$ cat config.mk
export PLATFORM = asap7
export DESIGN_NAME = alu_regfile_seq
export DESIGN_NICKNAME = d
export VERILOG_FILES = /design/src/rtl/alu_regfile_seq.sv
export SDC_FILE = /design/constraint.sdc
export NUM_CORES = 1
export LEC_CHECK = 0
export ABC_AREA = 0
export ABC_CLOCK_PERIOD_IN_PS = 600
export BUFFER_PORTS_ARGS = -buffer_cell BUFx4_ASAP7_75t_R
export CAP_MARGIN = 10
export CORE_MARGIN = 0.75
export CORE_UTILIZATION = 55
export CORNER = WC
export CTS_CLUSTER_SIZE = 28
export DETAILED_ROUTE_END_ITERATION = 8
export GPL_TIMING_DRIVEN = 0
export PLACE_DENSITY_LB_ADDON = 0.1
export SYNTH_ARGS = -nofsm -noshare
export SYNTH_HDL_FRONTEND = slang
export SYNTH_SLANG_ARGS = --single-unit
$ cat constraint.sdc
# times in ps, capacitances in fF
create_clock -name clk -period 600 [get_ports clk]
set_clock_uncertainty 15 [all_clocks]
set_input_delay 90 -clock clk [delete_from_list [all_inputs] [get_ports clk]]
set_output_delay 90 -clock clk [all_outputs]
set_load 0.5 [all_outputs]
$ cat src/rtl/alu_regfile_seq.sv
// rtl/alu_regfile_seq.sv - operand-issue and writeback sequencer for the 8-bit ALU
//
// Holds an 8 x 8-bit register file, accepts one instruction at a time
// (IDLE -> EXEC -> WB), drives the ALU from registered operands and writes
// the captured result back.
// Ports:
//   clk, rst_n                      clock, synchronous active-low reset
//   instr_valid/instr_ready         instruction handshake
//   instr_ld/op/rd/ra/rb/imm        instruction fields
//   alu_control, alu_a, alu_b       registered ALU inputs
//   alu_result                      combinational ALU result
//   wb_valid, wb_rd, wb_data        one-cycle writeback strobe
//   illegal, err_count              illegal-op pulse and saturating count
//   dbg_addr, dbg_data              combinational register-file debug read
module alu_regfile_seq #(
    parameter bit ZERO_REG = 1'b1,
    parameter int ERR_W    = 8
) (
    input  logic             clk,
    input  logic             rst_n,
    input  logic             instr_valid,
    output logic             instr_ready,
    input  logic             instr_ld,
    input  logic [2:0]       instr_op,
    input  logic [2:0]       instr_rd,
    input  logic [2:0]       instr_ra,
    input  logic [2:0]       instr_rb,
    input  logic [7:0]       instr_imm,
    output logic [2:0]       alu_control,
    output logic [7:0]       alu_a,
    output logic [7:0]       alu_b,
    input  logic [7:0]       alu_result,
    output logic             wb_valid,
    output logic [2:0]       wb_rd,
    output logic [7:0]       wb_data,
    output logic             illegal,
    output logic [ERR_W-1:0] err_count,
    input  logic [2:0]       dbg_addr,
    output logic [7:0]       dbg_data
);

    typedef enum logic [1:0] {IDLE, EXEC, WB} state_t;

    state_t     state;
    logic [7:0] regs [8];
    logic       ld_q;
    logic [2:0] op_q;
    logic [2:0] rd_q;
    logic [7:0] imm_q;
    logic [7:0] opa;
    logic [7:0] opb;
    logic       bad_q;
    logic       bad_op;
    logic [7:0] rd_a;
    logic [7:0] rd_b;

    // r0 reads as zero when ZERO_REG is set, independent of array contents
    function automatic logic [7:0] rf_read(input logic [2:0] addr, input logic [7:0] value);
        return (ZERO_REG && (addr == 3'd0)) ? 8'd0 : value;
    endfunction

    assign rd_a     = rf_read(instr_ra, regs[instr_ra]);
    assign rd_b     = rf_read(instr_rb, regs[instr_rb]);
    assign dbg_data = rf_read(dbg_addr, regs[dbg_addr]);

    // Loads never flag illegal, whatever instr_op holds
    assign bad_op = !instr_ld &&
                    ((instr_op == 3'b011) || (instr_op == 3'b100) || (instr_op == 3'b101));

    assign instr_ready = (state == IDLE) && rst_n;

    // ALU inputs follow the operand registers at all times (not gated to EXEC)
    assign alu_control = op_q;
    assign alu_a       = opa;
    assign alu_b       = opb;

    always_ff @(posedge clk) begin
        if (!rst_n) begin
            state     <= IDLE;
            for (int i = 0; i < 8; i++) begin
                regs[i] <= 8'd0;
            end
            ld_q      <= 1'b0;
            op_q      <= 3'd0;
            rd_q      <= 3'd0;
            imm_q     <= 8'd0;
            opa       <= 8'd0;
            opb       <= 8'd0;
            bad_q     <= 1'b0;
            wb_valid  <= 1'b0;
            wb_rd     <= 3'd0;
            wb_data   <= 8'd0;
            illegal   <= 1'b0;
            err_count <= '0;
        end else begin
            wb_valid <= 1'b0;
            illegal  <= 1'b0;
            case (state)
                IDLE: begin
                    if (instr_valid) begin
                        ld_q  <= instr_ld;
                        op_q  <= instr_op;
                        rd_q  <= instr_rd;
                        imm_q <= instr_imm;
                        opa   <= rd_a;
                        opb   <= rd_b;
                        bad_q <= bad_op;
                        if (bad_op) begin
                            // registered here so the pulse lands in the EXEC cycle
                            illegal <= 1'b1;
                            if (err_count != '1) begin
                                err_count <= err_count + ERR_W'(1);
                            end
                        end
                        state <= EXEC;
                    end
                end
                EXEC: begin
                    if (bad_q) begin
                        state <= IDLE;
                    end else begin
                        // wb_data doubles as the result register
                        wb_valid <= 1'b1;
                        wb_rd    <= rd_q;
                        wb_data  <= ld_q ? imm_q : alu_result;
                        state    <= WB;
                    end
                end
                WB: begin
                    if (!(ZERO_REG && (rd_q == 3'd0))) begin
                        regs[rd_q] <= wb_data;
                    end
                    state <= IDLE;
                end
                default: state <= IDLE;
            endcase
        end
    end

endmodule

==> impl_metrics.ini <==
[outcome]
status = completed

[detailed_routing]
via_per_inst = 7.767
num_vias = 7480
dr.pass1.iters = 4
wl_per_cell_um = 2.344
wl_mm = 2.257
m3_length_mm = 1.142
wl_m2_um = 816
drt-initial-drc-count = 235
wl_m4_um = 206
drc = 0
drtAntennaViolNets = 0

[setup_path]
cpMostUsedCell = BUFx2
cp_cell_sequence = BUFx2 -> BUFx2 -> BUFx2 -> OA211x2 -> OA21x2 -> BUFx4
worstPathRequired_ps = 495
slowest_stage = OA211x2
crit_type = in -> out
crit_path_end_kind = output pin
start_kind = input pin
critPathMaxStageDelay_ps = 72
crit_fanout = 10
critPathArrivalTime_ps = 404

[die]
coreArea_um2 = 162.4
start_util_pct = 55.58
die_h_um = 14.31
pin_count = 84
die_area_um2 = 204.8
num_rows = 47
die_w_um = 14.31

[power_and_ir_drop]
p_sw_mw = 0.09621
clkPwrFrac_pct = 27.7
internal_power_mw = 0.2609
power_frac_seq_pct = 51.1
powerDensity_nw_per_um2 = 3479
p_sw_share_pct = 26.84
ir_drop_mv = 1.303
leakagePower_nw = 1330
pwr-share-comb_pct = 21.2

[job]
drv_cap = 0

[clock_network]
postCtsSetupBuffers = 0
numCtsBuffers = 9
clk_latency_ps = 102
cts_buffer_depth = 2
ctsHoldBuffers = 0
root_buffer = BUFx4
cts_max_level = 3
clkSinkCount = 111
post_cts_resize_count = 0
clk_pin_slew_ps = 51
cts_tree = built

[final_layout]
final_area_um2 = 103.1
fin_util_pct = 63.45
layout-drive-gt1-share_pct = 34.75
insertedDiodeCount = 0
final_common_cell = DFFHQNx1
areaGrowthSynthToFinish_pct = 14.16
fin_nets = 899
mostFrequentLayoutCells = DFFHQNx1 (111), NAND2x1 (91), BUFx4 (87)

[timing]
finalHoldViolCount = 0
setup_viol = 0
rsz0062_at_grt = false
slew_headroom_pct = 56.43
slew_viol_final = 0
tightest_slew_ps = 139.4
period_minus_slack_ps = 509.4
fmax_mhz = 1963
setup-tns-final_ps = 0
fin_crit_sh_pct = 84.91

[logic_synthesis]
synth_comb_area_leader = compound AO/OA/AOI/OAI gates
syn_area_per_cell_um2 = 0.1165
synth_compound_area_share_pct = 27.23
synth_xor_area_share_pct = 0
syn_inst = 775
ys_seq_elements = 111
synth_fp_nets = 810
ys_types = 25
yosys_warnings = 1
yosysSeqAreaShare_pct = 35.86
synthesis.area_um2 = 90.27
yosys.area_share.adder_pct = 0
yosys.area_share.simple_pct = 25.91

[placed_design]
io_buffers = 78
place_congestion = 0.6478
placed_cell_area_um2 = 101.0
hpwlAfterDp_mm = 1.743

[global_route]
overflow = 0
globalRouteTotalUtil_pct = 13.25
grt_pass1_vias = 6770
grt_first_pass_wirelength_mm = 3.437
grt_start_max_net_pins = 18

[min_path]
min_path_type = in -> reg
[worst paths after layout]
path	endpoint	cells after the start	slack, ps	start
setup / recovery	dbg_data[6]	6	91	dbg_addr[1]
hold / removal	ld_q	3	31	instr_ld
setup reg to reg	err_count[1]	6	136	err_count[2]
hold reg to reg	regs[3][7]	1	79	wb_data[7]
[layout make-up]
class	instances	area (um^2)
repair buffers	78	7.961
fillers	925	59.36
inverters	85	3.718
clock buffers	13	1.618
well taps	94	2.741
plain buffers	84	6.211
flip-flops and latches	111	32.37
multi-input cells	495	47.97
clock inverters	3	0.4666
[registers in the layout, summed over array words and instances (netlist names)]
register and cells:
regs 56, state 2, err_count 8, rd_q 3, wb_valid 1, alu_control 3
bad_q 1, illegal 1, ld_q 1, wb_data 8, alu_b 8, imm_q 8
wb_rd 3, alu_a 8
[stage by stage]
step	power [mW]	cells	worst slack, ps	hold WS (ps)
floorplan	0.2439	775	152.9	72.20
global placement	0.2653	947	94.86	75.90
detailed placement	0.2661	947	95.13	78.58
CTS	0.3580	963	95.12	32.66
global route	0.3678	963	83.77	27.40
finish	0.3585	963	90.56	30.78
[cell usage after synthesis]
cell type / number / share of area (%)
DFFHQNx1: 111 / 36
NAND2x1: 91 / 8.8
INVx1: 85 / 4.1
OA211x2: 83 / 11
BUFx2: 82 / 6.6
AO21x1: 81 / 7.9
OR3x1: 65 / 6.3
AND3x1: 61 / 5.9
OAI21x1: 35 / 4.5
OA21x2: 19 / 2.1
AND2x2: 16 / 1.6
NOR2x1: 16 / 1.6
AO221x1: 8 / 1.3
OR2x2: 4 / 0.39
OR4x1: 4 / 0.45
AND4x1: 3 / 0.34
AOI21x1: 3 / 0.39
AND3x2: 1 / 0.11
AO21x2: 1 / 0.11
AOI211x1: 1 / 0.19
BUFx3: 1 / 0.097
BUFx6f: 1 / 0.16
NAND3x1: 1 / 0.18
NOR3x1: 1 / 0.18
OR5x1: 1 / 0.13
[per-layer routing]
metal  GRT usage [%]  share of wire (%)  vias up
M1                 -                  -     2814
M2             28.66                 36     3985
M3             28.65                 51      589
M4             2.611                9.1       92
M5             3.974                4.1        0
M6                 0                  0        0
M7                 0                  0        -
[worst max-delay path: cells and delay by family]
kind	cells	cell delay [ps]
buffers and inverters	4	202
AOI/OAI and AO/OA	2	110
[kinds of logic after synthesis]
family | count (synthesis)
AO/OA/AOI/OAI | 231
buffers and inverters | 169
flip-flops | 111
AND/OR/NAND/NOR | 264
[power groups by stage]
stage | clock [mW] | combinational (mW) | sequential, mW
final | 0.0991 | 0.0760 | 0.183
after detailed placement | 0 | 0.0752 | 0.191
after CTS | 0.0992 | 0.0755 | 0.183
after global placement | 0 | 0.0744 | 0.191
after floorplan | 0 | 0.0534 | 0.191
after global routing | 0.105 | 0.0791 | 0.184
(Power assumes the default switching activity.)
